===== config.mk =====
export PLATFORM = ihp-sg13g2
export DESIGN_NAME = dcache_fill_ctrl
export DESIGN_NICKNAME = d
export VERILOG_FILES = /design/src/rtl/dcache_fill_ctrl.sv
export SDC_FILE = /design/constraint.sdc
export NUM_CORES = 1
export LEC_CHECK = 0
export BUFFER_PORTS_ARGS = -buffer_cell sg13g2_buf_2
export CAP_MARGIN = 30
export CORE_UTILIZATION = 41
export DETAILED_ROUTE_END_ITERATION = 10
export PLACE_DENSITY = 0.85
export SLEW_MARGIN = 10
export SYNTH_ARGS = -nofsm -noshare
export SYNTH_HDL_FRONTEND = slang
export SYNTH_SLANG_ARGS = --single-unit

===== constraint.sdc =====
create_clock -name clk -period 1.1 [get_ports clk]
set_input_delay 0.22 -clock clk [delete_from_list [all_inputs] [get_ports clk]]
set_output_delay 0.22 -clock clk [all_outputs]
set_load 0.005 [all_outputs]

===== src/rtl/dcache_fill_ctrl.sv =====
// D-cache miss fill controller: invalidates the line, fetches two quadwords, arbitrates the cache write port with stores.
// Optional build macro DC_FILL_CRITICAL_WORD_FIRST_EN: critical quadword first with early fill_done.
module dcache_fill_ctrl #(
    parameter int unsigned TIMEOUT = 1023
) (
    input  logic        clk,
    input  logic        reset,
    input  logic        miss_e1,
    input  logic [31:0] miss_addr_e1,
    input  logic        st_req,
    input  logic [31:0] st_addr,
    input  logic [63:0] st_data,
    input  logic [7:0]  st_be,
    output logic        st_ack,
    output logic        mem_req,
    output logic [31:0] mem_addr,
    input  logic        mem_gnt,
    input  logic        mem_rvalid,
    input  logic [63:0] mem_rdata,
    output logic        write_xx,
    output logic [31:0] write_addr_xx,
    output logic [63:0] write_data_xx,
    output logic [7:0]  write_be_xx,
    output logic        inv_en_e1,
    output logic [5:0]  inv_index_e1,
    output logic        busy,
    output logic        fill_done,
    output logic [63:0] fill_data,
    output logic        fill_err
);

    localparam int unsigned CNT_W = (TIMEOUT > 1023) ? $clog2(TIMEOUT + 1) : 10;

    typedef enum logic [2:0] {IDLE, INV, REQ, BEAT0, BEAT1, DONE} state_e;

    state_e           state_q, state_d;
    logic [31:0]      addr_q, addr_d;
    logic [CNT_W-1:0] cnt_q, cnt_d;
    logic [63:0]      fill_data_q, fill_data_d;
    logic             abort_q, abort_d;
    logic             beat_qw;
`ifdef DC_FILL_CRITICAL_WORD_FIRST_EN
    logic             early_q, early_d;
`endif

`ifdef DC_FILL_CRITICAL_WORD_FIRST_EN
    assign beat_qw = (state_q == BEAT1) ^ addr_q[3];
`else
    assign beat_qw = (state_q == BEAT1);
`endif

    assign mem_addr     = {addr_q[31:4], 4'b0000};
    assign inv_index_e1 = addr_q[9:4];
    assign fill_data    = fill_data_q;
    assign busy         = (state_q != IDLE);

    always_ff @(posedge clk) begin
        if (reset) begin
            state_q     <= IDLE;
            addr_q      <= '0;
            cnt_q       <= '0;
            fill_data_q <= '0;
            abort_q     <= 1'b0;
`ifdef DC_FILL_CRITICAL_WORD_FIRST_EN
            early_q     <= 1'b0;
`endif
        end else begin
            state_q     <= state_d;
            addr_q      <= addr_d;
            cnt_q       <= cnt_d;
            fill_data_q <= fill_data_d;
            abort_q     <= abort_d;
`ifdef DC_FILL_CRITICAL_WORD_FIRST_EN
            early_q     <= early_d;
`endif
        end
    end

    always_comb begin
        state_d       = state_q;
        addr_d        = addr_q;
        cnt_d         = cnt_q;
        fill_data_d   = fill_data_q;
        abort_d       = abort_q;
`ifdef DC_FILL_CRITICAL_WORD_FIRST_EN
        early_d       = 1'b0;
`endif
        st_ack        = 1'b0;
        mem_req       = 1'b0;
        write_xx      = 1'b0;
        write_addr_xx = {addr_q[31:4], beat_qw, 3'b000};
        write_data_xx = mem_rdata;
        write_be_xx   = 8'hFF;
        inv_en_e1     = 1'b0;
        fill_done     = 1'b0;
        fill_err      = 1'b0;

        case (state_q)
            IDLE: begin
                // Stores own the write port only while no fill is in flight.
                st_ack        = st_req;
                write_xx      = st_req;
                write_addr_xx = st_addr;
                write_data_xx = st_data;
                write_be_xx   = st_be;
                if (miss_e1) begin
                    addr_d  = miss_addr_e1;
                    abort_d = 1'b0;
                    state_d = INV;
                end
            end
            INV: begin
                inv_en_e1 = 1'b1;
                if (abort_q) begin
                    fill_err = 1'b1;
                    abort_d  = 1'b0;
                    state_d  = IDLE;
                end else begin
                    state_d  = REQ;
                end
            end
            REQ: begin
                mem_req = 1'b1;
                if (mem_gnt) begin
                    cnt_d   = '0;
                    state_d = BEAT0;
                end
            end
            BEAT0, BEAT1: begin
                cnt_d = cnt_q + 1'b1;
                if (mem_rvalid) begin
                    write_xx = 1'b1;
                    if (beat_qw == addr_q[3]) fill_data_d = mem_rdata;
                    state_d = (state_q == BEAT0) ? BEAT1 : DONE;
`ifdef DC_FILL_CRITICAL_WORD_FIRST_EN
                    early_d = (state_q == BEAT0);
`endif
                end
                // Timeout loses only to the final beat landing in the same cycle.
                if (cnt_q == CNT_W'(TIMEOUT - 1) && !(mem_rvalid && state_q == BEAT1)) begin
                    abort_d = 1'b1;
                    state_d = INV;
`ifdef DC_FILL_CRITICAL_WORD_FIRST_EN
                    early_d = 1'b0;
`endif
                end
            end
            DONE: begin
`ifndef DC_FILL_CRITICAL_WORD_FIRST_EN
                fill_done = 1'b1;
`endif
                state_d = IDLE;
            end
            default: state_d = IDLE;
        endcase

`ifdef DC_FILL_CRITICAL_WORD_FIRST_EN
        fill_done = early_q;
`endif
    end

endmodule


==> results of run 1 <==
through the flow:
| stage | power (uW) | instance area, um2 |
|---|---|---|
| after floorplan | 9990 | 11800 |
| after global placement | 13900 | 16300 |
| after detailed placement | 14200 | 16300 |
| after CTS | 19200 | 18000 |
| after global routing | 20600 | 18400 |
| final | 19800 | 18400 |
state kept, by name, summed over array words and instances (netlist names):
name	flops
fill_data	64
addr_q	29
cnt_q	10
state_q	3
abort_q	1
timing repair:
action / in CTS / in global routing
setup endpoints to repair: 205 / 216
resized for setup: 108 / 51
setup buffers: 27 / 8
pin swaps: 18 / 11
final timing paths:
check                                startpoint                 to  slack, ns
worst min register to register    fill_data[58]      fill_data[58]       0.29
worst max register to register       state_q[1]         state_q[0]      -0.26
worst min-delay path            miss_addr_e1[5]          addr_q[5]       0.09
worst max-delay path                 state_q[2]  write_data_xx[24]      -0.30
cells by family (layout without fill, tap and decap cells):
family                    Yosys count  in the layout  synth area share
and+or+nand+nor                   251            251             0.177
DFF                               107            107             0.475
AOI/OAI and AO/OA                 117            117             0.100
buffers and inverters             101            601            0.0834
muxes                              93             93             0.153
other                               2            111           0.00132
xor gates and xnor gates            7              7           0.00922
worst min-delay path: stages:
cell and delay (ns):
buf_2 0.06, nand2_1 0.03, a21oi_1 0.05
layer usage:
| layer | wire length, um | vias up |
|---|---|---|
| Metal5 | 0 | - |
| Metal4 | 923 | 0 |
| Metal3 | 14300 | 174 |
| Metal2 | 21300 | 3127 |
| Metal1 | - | 3411 |
final cells by class:
type / count / area [um2]
fillers: 1157 / 8190
tie cells: 111 / 806
multi-input cells: 468 / 5170
flip-flops and latches: 107 / 5250
inverters: 14 / 88.9
clock inverters: 5 / 27.2
clock buffers: 17 / 749
repair buffers: 565 / 6330
layout by cell type, fill, tap and decap left out, types with 12 or more instances in the layout:
cell type	synthesis	routed
buf_2	13	443
buf_8	7	49
buf_1	57	54
mux2_1	93	93
inv_1	13	16
nand2_2	1	20
dfrbpq_1	107	104
buf_16	0	32
nand2_1	192	173
a21oi_2	0	27
tiehi	1	107
a21oi_1	102	75
nor2_1	13	12
where the power goes:
part	internal, uW	switching [uW]	total, uW
clock network	2190	1140	3330
registers	5850	201	6060
logic	6680	3750	10400
total	14700	5100	19800
==> metrics.yaml, run 1 <==
timing:
  drv_fanout: 1
  rsz0062_at_grt: "yes"
  setup-violations-final: 218
  finalSetupTns_ns: -42.33
  finalHoldViolCount: 0
  min_period_ns: 1.40
  maxSlewHeadroom: 0.896
  post-route-period-util: 1.28
  setup_ws_ns: -0.304
  drv_slew: 0
  skew_ns: 0.00387
  holdWs_ns: 0.0902
  max_freq_ghz: 0.712
  tightest_slew_ns: 0.261
synthesis:
  synth_area_leaders: "dfrbpq_1, mux2_1, nand2_1, a21oi_1, buf_1"
  synth_area_mm2: 0.0110
  yosysTopAreaCell: "dfrbpq_1"
  yosys_warnings: 1
  synthTopCellsByCount: "nand2_1, dfrbpq_1, a21oi_1"
  seq_area_frac_synth: 0.475
  synth_seq_cells: 107
  netlist_instances: 678
  syn-mean-instance-area_um2: 16.3
  synthDistinctLibCells: 32
  yosysMostFrequentCell: "nand2_1"
  synth_top_area_frac: 0.475
  synth_ff_type: "dfrbpq_1"
clock_tree:
  clk_pin_slew_worst_paths_ns: 0.03
  clkSinkCount: 107
  cts_inserted_buffers: 17
  cts_hold_buf: 0
  clk_latency_ns: 0.30
  clockBufferDepth: 2
  h-tree-depth: 4
  tritoncts: "done"
  clockRootBuffer: "buf_8"
global_routing:
  grt.busiest_layer: "Metal2"
  metal3_usage: 0.162
  grt_use_metal4: 0.00280
  grt_pass1_wl_mm: 51.5
  antenna_found_initial: 0
  grt_max_degree: 17
  grt_pass1_vias: 6728
  grt_use_total: 0.115
  grt.metal2_usage: 0.311
  grt.overflow.total: 0
cells_and_area:
  fin_cells: 1287
  utilization: 0.692
  drive_above_1_share: 0.467
  antenna_cells: 0
  area_delta_synth_final_pct: 67.1
  nNetsFinal: 1490
die:
  fp.dieArea_mm2: 0.0396
  die_width_um: 199
  die_h_um: 199
  n_tap_cell: 0
  ioPinCount: 419
  start_util: 0.414
  core-area_mm2: 0.0266
  fp-row-count: 43
setup_path:
  crit_arrival_ns: 1.18
  start_kind: "flop"
  endpoint_kind: "output pin"
  path_depth: 6
  crit_slowest_cell: "dfrbpq_2"
  cp_top_family: "buffers and inverters"
  path_class: "flop to output pin"
  reg2regPathDepth: 12
  crit_chain: "nor3_2, buf_8, buf_16, buf_16, mux2_1, buf_2"
  crit_fanout: 7
  cpPeakStageDelay_ns: 0.19
  required_ns: 0.88
  crit_buf_inv: 4
  crit_top_cell: "buf_16"
power_and_ir_drop:
  p_leak_uw: 0.699
  ir_worst_vdd_mv: 29.2
  power_density_mw_per_mm2: 1080
place:
  gp_congestion: 0.588
  dp_hpwl_mm: 28.5
  portBuffers: 411
  dpl_worst_slack_ns: -0.188
  dp_cells: 1236
drt:
  wl_per_cell_um: 28.3
  via_count: 6712
  drtAntennaViolNets: 0
  drt_wl_total_mm: 36.4
  dr.first_iter.drc_count: 398
  viasPerCell: 5.22
  dr.pass1.iters: 4
  drc: 0
worst_hold_path:
  hold_class: "input port to flop"
  whs_path_depth: 3
status:
  status: "complete, but fails checks"
  violations: "max-fanout violations, negative setup slack"
run:
  maxCapViolations: 0
Power figures use the tool's default switching activity.
==> run 2, diff against run 1 <==
- ABC_AREA: not set -> 1
- CORE_UTILIZATION: 41 -> 42
- CTS_BUF_LIST: not set -> sg13g2_buf_4
- PLACE_DENSITY: 0.85 -> 0.87
==> run 2 against run 1 <==
The flow still finishes with violations (max-fanout violations, negative setup slack); synthesized cell count up 5.3%; critical endpoint is now write_data_xx[38]; final area shrank 3.6%; critical path type unchanged; register-to-register slack is essentially flat; count of clock-buffer cells in the layout did not move; synthesized area decreased by 1.4%; global-route usage is 0.45 points lower; flip-flop and latch count unchanged; total power rose by 3.0%; worst hold slack got worse by 0.027 ns.
==> metrics.yaml, run 2 <==
status:
  status: "complete, but fails checks"
  violations: "max-fanout violations, negative setup slack"
synthesis:
  yosysMostFrequentCell: "o21ai_1"
  synthTopCellsByCount: "o21ai_1, inv_1, a21oi_1, dfrbpq_1, mux2_1"
  synth_compound_area_frac: 0.195  # +0.0951
  synth_mux_area_frac: 0.107  # -0.0462
  synth_seq_cells: 107  # unchanged
  seq_area_frac_synth: 0.482  # +0.00690
  yosysTopAreaCell: "dfrbpq_1"
  netlist_instances: 714  # +5.3%
  synth_comb_area_leader: "compound AO/OA/AOI/OAI gates"
  synth_top_area_frac: 0.482  # +0.00690
  synth_area_mm2: 0.0109  # -1.4%
  synth_simple_gate_area_frac: 0.0791  # -0.0981
  synth_area_leaders: "dfrbpq_1, mux2_1, o21ai_1, a21oi_1, inv_1"
  synthDistinctLibCells: 23  # -28%
  syn-mean-instance-area_um2: 15.2  # -6.4%
  synth-xor-area-share: 0.00134  # -0.00788
  synth_ff_type: "dfrbpq_1"
  yosys_warnings: 1  # unchanged
worst_hold_path:
  holdCritStartpoint: "reset"
  hold_class: "input port to flop"
  whs_path_depth: 2  # -1
  min_to: "state_q[0]"
power_and_ir_drop:
  p_leak_uw: 0.658  # -5.9%
  power_frac_comb: 0.594  # +0.068
  power_density_mw_per_mm2: 1150  # +6.8%
  pwr-share-seq: 0.336  # +0.030
  p_clk_frac: 0.071  # -0.097
  p_sw_uw: 5930  # +16%
  ir_worst_vdd_mv: 18.7  # -36%
  power.share.switching: 0.291  # +0.0336
  intPower_uw: 14500  # -1.7%
setup_path:
  crit_buf_inv: 5  # +1
  crit_arrival_ns: 1.30  # +0.12 ns
  cp_top_family: "buffers and inverters"
  path_class: "flop to output pin"
  crit_top_cell: "nor2_2"
  cpPeakStageDelay_ns: 0.20  # about the same
  crit_slowest_cell: "dfrbpq_2"
  reg2reg_to: "fill_data[35]"
  crit_fanout: 7  # unchanged
  start_kind: "flop"
  reg2regPathDepth: 12  # unchanged
  endpoint_kind: "output pin"
  crit_chain: "nor2_2, inv_2, nor2_2, buf_8, buf_16, buf_1, mux2_1, buf_2"
  r2r_start: "state_q[1]"
  reg2reg_slack_ns: -0.25  # about the same
  required_ns: 0.88  # about the same
timing:
  finalSetupTns_ns: -53.89  # -11.56 ns
  post-route-period-util: 1.38  # +0.103
  drv_slew: 0  # unchanged
  tightest_slew_ns: 0.198  # -0.0628 ns
  holdWs_ns: 0.0628  # -0.0274 ns
  finalHoldViolCount: 0  # unchanged
  min_period_ns: 1.52  # +0.113 ns
  setup_ws_ns: -0.417  # -0.113 ns
  rsz0062_at_grt: "yes"
  max_freq_ghz: 0.659  # -7.4%
  maxSlewHeadroom: 0.921  # +0.0251
  skew_ns: 0.00997  # +0.00610 ns
  setup-violations-final: 216  # -0.92%
  drv_fanout: 1  # unchanged
global_routing:
  grt_pass1_vias: 6542  # -2.8%
  antenna_found_initial: 0  # unchanged
  grt_max_degree: 17  # unchanged
  grt.overflow.total: 0  # unchanged
  grt_pass1_wl_mm: 48.1  # -6.7%
  grt_use_total: 0.110  # -0.00452
drt:
  drc: 0  # unchanged
  drt_wl_total_mm: 36.3  # -0.49%
  viasPerCell: 5.24  # +0.41%
  via_count: 6855  # +2.1%
  dr.first_iter.drc_count: 439  # +10%
  wl_per_cell_um: 27.7  # -2.2%
  drtAntennaViolNets: 0  # unchanged
  dr.pass1.iters: 5  # +1
cells_and_area:
  largest_register_ffs: 64  # unchanged
  drive_above_1_share: 0.448  # -0.0193
  utilization: 0.698  # +0.00539
  layout_commonest_cell: "buf_2"
  final_cell_mix: "buf_2, o21ai_1, inv_1"
  antenna_cells: 0  # unchanged
  final_cell_area_mm2: 0.0178  # -3.6%
  area_delta_synth_final_pct: 63.4
  fin_cells: 1309  # +1.7%
  nNetsFinal: 1512  # +1.5%
die:
  fp.dieArea_mm2: 0.0384  # -3.1%
  ioPinCount: 419  # unchanged
  n_tap_cell: 0  # unchanged
  core-area_mm2: 0.0255  # -4.3%
  start_util: 0.427  # +0.0126
  fp-row-count: 42  # -2.3%
  die_h_um: 196  # -1.6%
  die_width_um: 196  # -1.6%
place:
  gp_congestion: 0.630  # +7.3%
  post_dp_cell_area_mm2: 0.0159  # -2.5%
  dp_hpwl_mm: 27.5  # -3.5%
  dp_cells: 1256  # +1.6%
  portBuffers: 411  # unchanged
clock_tree:
  clk_latency_ns: 0.31  # about the same
  clkSinkCount: 107  # unchanged
  tritoncts: "done"
  clockBufferDepth: 2  # unchanged
  h-tree-depth: 4  # unchanged
  cts_inserted_buffers: 17  # unchanged
  clk_pin_slew_worst_paths_ns: 0.06  # +0.03 ns
  clockRootBuffer: "buf_4"
run:
  maxCapViolations: 0  # unchanged
## run 2: power by group through the flow
stage                     clock, uW  combinational, uW  sequential, uW
after CTS                      1470               9900            6830
after global routing           1620              12800            6900
final                          1440              12100            6860
after global placement            0               8100            6880
after floorplan                   0               4340            6850
after detailed placement          0               8290            6920
## run 2: repair_timing
action                                  4_1_cts  5_1_grt
setup buffers                                16       20
pin swaps                                     8       22
endpoints found under the setup margin      211      218
hold buffers                                  0        0
resized for setup                            75       92
## run 2: metrics by stage
| stage | setup WS [ns] | power [uW] |
|---|---|---|
| after floorplan | -0.0293 | 11200 |
| after global placement | -0.111 | 15000 |
| after detailed placement | -0.125 | 15200 |
| after CTS | -0.394 | 18200 |
| after global routing | -0.508 | 21300 |
| final | -0.417 | 20400 |
## run 2: worst max path at each step
stage	start	to	cells after the start
after floorplan	state_q[1]	fill_data[35]	10
after CTS	state_q[0]	write_data_xx[28]	8
after detailed placement	state_q[1]	write_addr_xx[23]	9
final	state_q[1]	write_data_xx[38]	8
after global placement	state_q[1]	write_addr_xx[21]	9
after global routing	state_q[1]	write_data_xx[38]	8
## run 2: layer usage
layer	vias to the layer above	routed length [um]	global-route usage
Metal1	3467	-	-
Metal2	3143	20100	0.286
Metal3	243	14800	0.168
Metal4	2	1430	0.00174
Metal5	-	10	0
## run 2: area by class of cell
class	instances	area, um2
clock buffers	17	247
clock inverters	5	27.2
fillers	1103	7700
inverters	114	642
multi-input cells	406	4390
flip-flops and latches	107	5250
tie cells	111	806
repair buffers	549	6400
## run 2: kinds of logic (layout without fill, tap and decap cells)
kind of cell	Yosys count	in the layout
AO/OA/AOI/OAI	234	234
buffers and inverters	199	685
flip-flops	107	107
AND/OR/NAND/NOR	107	107
multiplexers	64	64
other	2	111
XOR/XNOR	1	1
## run 2: worst reg2reg max path: cells and delay by family, from the launching register on
kind                   cells  stage delay (ns)
flip-flops                 1             0.20
AO/OA/AOI/OAI              3             0.31
buffers and inverters      6             0.54
AND/OR/NAND/NOR            3             0.19
==> run 3, diff against run 2 <==
- CORE_ASPECT_RATIO: not set -> 1.25
==> run 3 against run 2 <==
Register-to-register slack worse by 0.08 ns; the flow still finishes with violations (max-fanout violations, negative setup slack); critical endpoint unchanged; highest routed layer unchanged; final area up 0.75%; sequential power about the same.
==> metrics.yaml, run 3 (synthesis results as in run 2) <==
power_and_ir_drop:
  ir_worst_vdd_mv: 18.6  # -0.73%
  p_sw_uw: 5710  # -3.8%
  p_leak_uw: 0.644  # -2.2%
  power.share.switching: 0.291  # +0.000740
  pwr-share-seq: 0.350  # +0.014
  intPower_uw: 13900  # -4.1%
  p_clk_frac: 0.074  # +0.003
  power_density_mw_per_mm2: 1100  # -4.7%
  power_frac_comb: 0.575  # -0.019
timing:
  max_freq_ghz: 0.668  # +1.3%
  skew_ns: 0.00791  # -0.00206 ns
  post-route-period-util: 1.36  # -0.0181
  rsz0062_at_grt: "yes"
  setup-violations-final: 217  # +0.46%
  drv_fanout: 1  # unchanged
  maxSlewHeadroom: 0.917  # -0.00397
  drv_slew: 0  # unchanged
  tightest_slew_ns: 0.208  # +0.00995 ns
  finalHoldViolCount: 0  # unchanged
  setup_ws_ns: -0.397  # +0.0200 ns
  min_period_ns: 1.50  # -0.0200 ns
clock_tree:
  clkSinkCount: 107  # unchanged
  clockBufferDepth: 2  # unchanged
  clockRootBuffer: "buf_4"
  h-tree-depth: 4  # unchanged
  cts_inserted_buffers: 17  # unchanged
  clk_pin_slew_worst_paths_ns: 0.05  # about the same
  tritoncts: "done"
  clk_latency_ns: 0.30  # about the same
  cts_hold_buf: 0  # unchanged
cells_and_area:
  final_cell_area_mm2: 0.0179  # +0.75%
  largest_register_ffs: 64  # unchanged
  area_delta_synth_final_pct: 64.6
  drive_above_1_share: 0.448  # +0.000554
  antenna_cells: 0  # unchanged
  final_cell_mix: "buf_2, o21ai_1, inv_1"
  nNetsFinal: 1526  # +0.93%
  layout_commonest_cell: "buf_2"
die:
  ioPinCount: 419  # unchanged
  die_h_um: 215  # +9.7%
  start_util: 0.426  # -0.000760
  fp.dieArea_mm2: 0.0384  # +0.18%
  core-area_mm2: 0.0255  # +0.18%
  die_width_um: 179  # -8.7%
  fp-row-count: 47  # +12%
  n_tap_cell: 0  # unchanged
drt:
  drtAntennaViolNets: 0  # unchanged
  dr.pass1.iters: 5  # unchanged
  drc: 0  # unchanged
  via_count: 6904  # +0.71%
  viasPerCell: 5.22  # -0.35%
  drt_wl_total_mm: 35.8  # -1.3%
  dr.first_iter.drc_count: 335  # -24%
  wl_per_cell_um: 27.0  # -2.4%
setup_path:
  crit_fanout: 8  # +1
  reg2reg_slack_ns: -0.33  # -0.08 ns
  endpoint_kind: "output pin"
  crit_chain: "nor2_2, inv_2, nor2_2, buf_8, buf_16, buf_16, mux2_1, buf_2"
  crit_slowest_cell: "dfrbpq_2"
  start_kind: "flop"
  reg2regPathDepth: 14  # +2
  crit_arrival_ns: 1.28  # -0.02 ns
  r2r_start: "state_q[0]"
  crit_buf_inv: 5  # unchanged
  path_class: "flop to output pin"
  reg2reg_to: "fill_data[4]"
  cp_top_family: "buffers and inverters"
  required_ns: 0.88  # about the same
  cpPeakStageDelay_ns: 0.20  # about the same
run:
  maxCapViolations: 0  # unchanged
place:
  portBuffers: 411  # unchanged
  dp_hpwl_mm: 28.5  # +3.6%
  gp_congestion: 0.631  # +0.13%
  post_dp_cell_area_mm2: 0.0161  # +1.6%
  dpl_worst_slack_ns: -0.371  # -0.245 ns
global_routing:
  grt_use_total: 0.114  # +0.00336
  grt.overflow.total: 0  # unchanged
  antenna_found_initial: 0  # unchanged
  grt_max_degree: 17  # unchanged
  grt_pass1_wl_mm: 49.4  # +2.8%
  grt_pass1_vias: 6673  # +2.0%
status:
  status: "complete, but fails checks"
  violations: "max-fanout violations, negative setup slack"
worst_hold_path:
  hold_class: "input port to flop"
  min_to: "cnt_q[9]"
  holdCritStartpoint: "reset"
  whs_path_depth: 2  # unchanged
[run 3: cell type report]
type	instances	area (um2)
Clock buffer	17	247
Clock inverter	5	27.2
Fill cell	1144	7610
Inverter	114	640
Multi-Input combinational cell	406	4380
Sequential cell	107	5250
Tie cell	111	806
Timing Repair Buffer	563	6540
[run 3: how the worst max path moves through the flow]
stage                     from           endpoint  slack, ns  cells after the start
finish              state_q[0]  write_data_xx[38]      -0.40                      8
global route        state_q[0]           write_xx      -0.49                     10
CTS                 state_q[1]  write_data_xx[40]      -0.39                      8
detailed placement  state_q[1]   write_data_xx[4]      -0.37                      8
global placement    state_q[1]  write_data_xx[24]      -0.16                      7
floorplan           state_q[1]      fill_data[35]      -0.03                     10
[run 3: layer usage]
metal | vias to the layer above | routed length, um | global-route usage
Metal1 | 3493 | - | -
Metal3 | 230 | 14200 | 0.158
Metal4 | 4 | 1670 | 0.00372
Metal2 | 3177 | 19900 | 0.310
Metal5 | - | 34 | 0
[run 3: timing repair]
action | 4_1_cts | 5_1_grt
setup buffers | 33 | 18
endpoints found under the setup margin | 212 | 218
gates resized for setup | 70 | 97
pin swaps | 8 | 30
gates cloned | 0 | 0
[run 3: power groups by stage]
stage          registers, uW  logic, uW  clock network [uW]
6_report                6860      11300                1460
4_1_cts                 6850       9970                1510
3_5_place_dp            6930       8260                   0
2_1_floorplan           6850       4340                   0
5_1_grt                 6920      11900                1630
3_3_place_gp            6890       8040                   0
[run 3: metrics by stage]
| stage | utilization | power [uW] | setup TNS, ns | instances | hold slack (ns) |
|---|---|---|---|---|---|
| final | 0.702 | 19600 | -61.03 | 1323 | 0.0750 |
| after global routing | 0.702 | 20500 | -80.92 | 1323 | 0.0490 |
| after CTS | 0.671 | 18300 | -50.18 | 1319 | 0.0578 |
| after detailed placement | 0.632 | 15200 | -21.71 | 1271 | 0.278 |
| after global placement | 0.632 | 14900 | -15.42 | 1270 | 0.274 |
| after floorplan | - | 11200 | -2.29 | 823 | 0.265 |
[run 3: worst reg2reg max path, stage delays in order, from the launching register on]
cell and delay [ns]:
dfrbpq_2 0.20, nor2_2 0.08, buf_1 0.08, buf_2 0.08
nand2_2 0.06, o21ai_1 0.08, inv_2 0.07, nor2_2 0.06
buf_2 0.08, nand2_2 0.07, buf_16 0.11, buf_8 0.09
buf_8 0.08, o21ai_1 0.10, a21oi_1 0.06
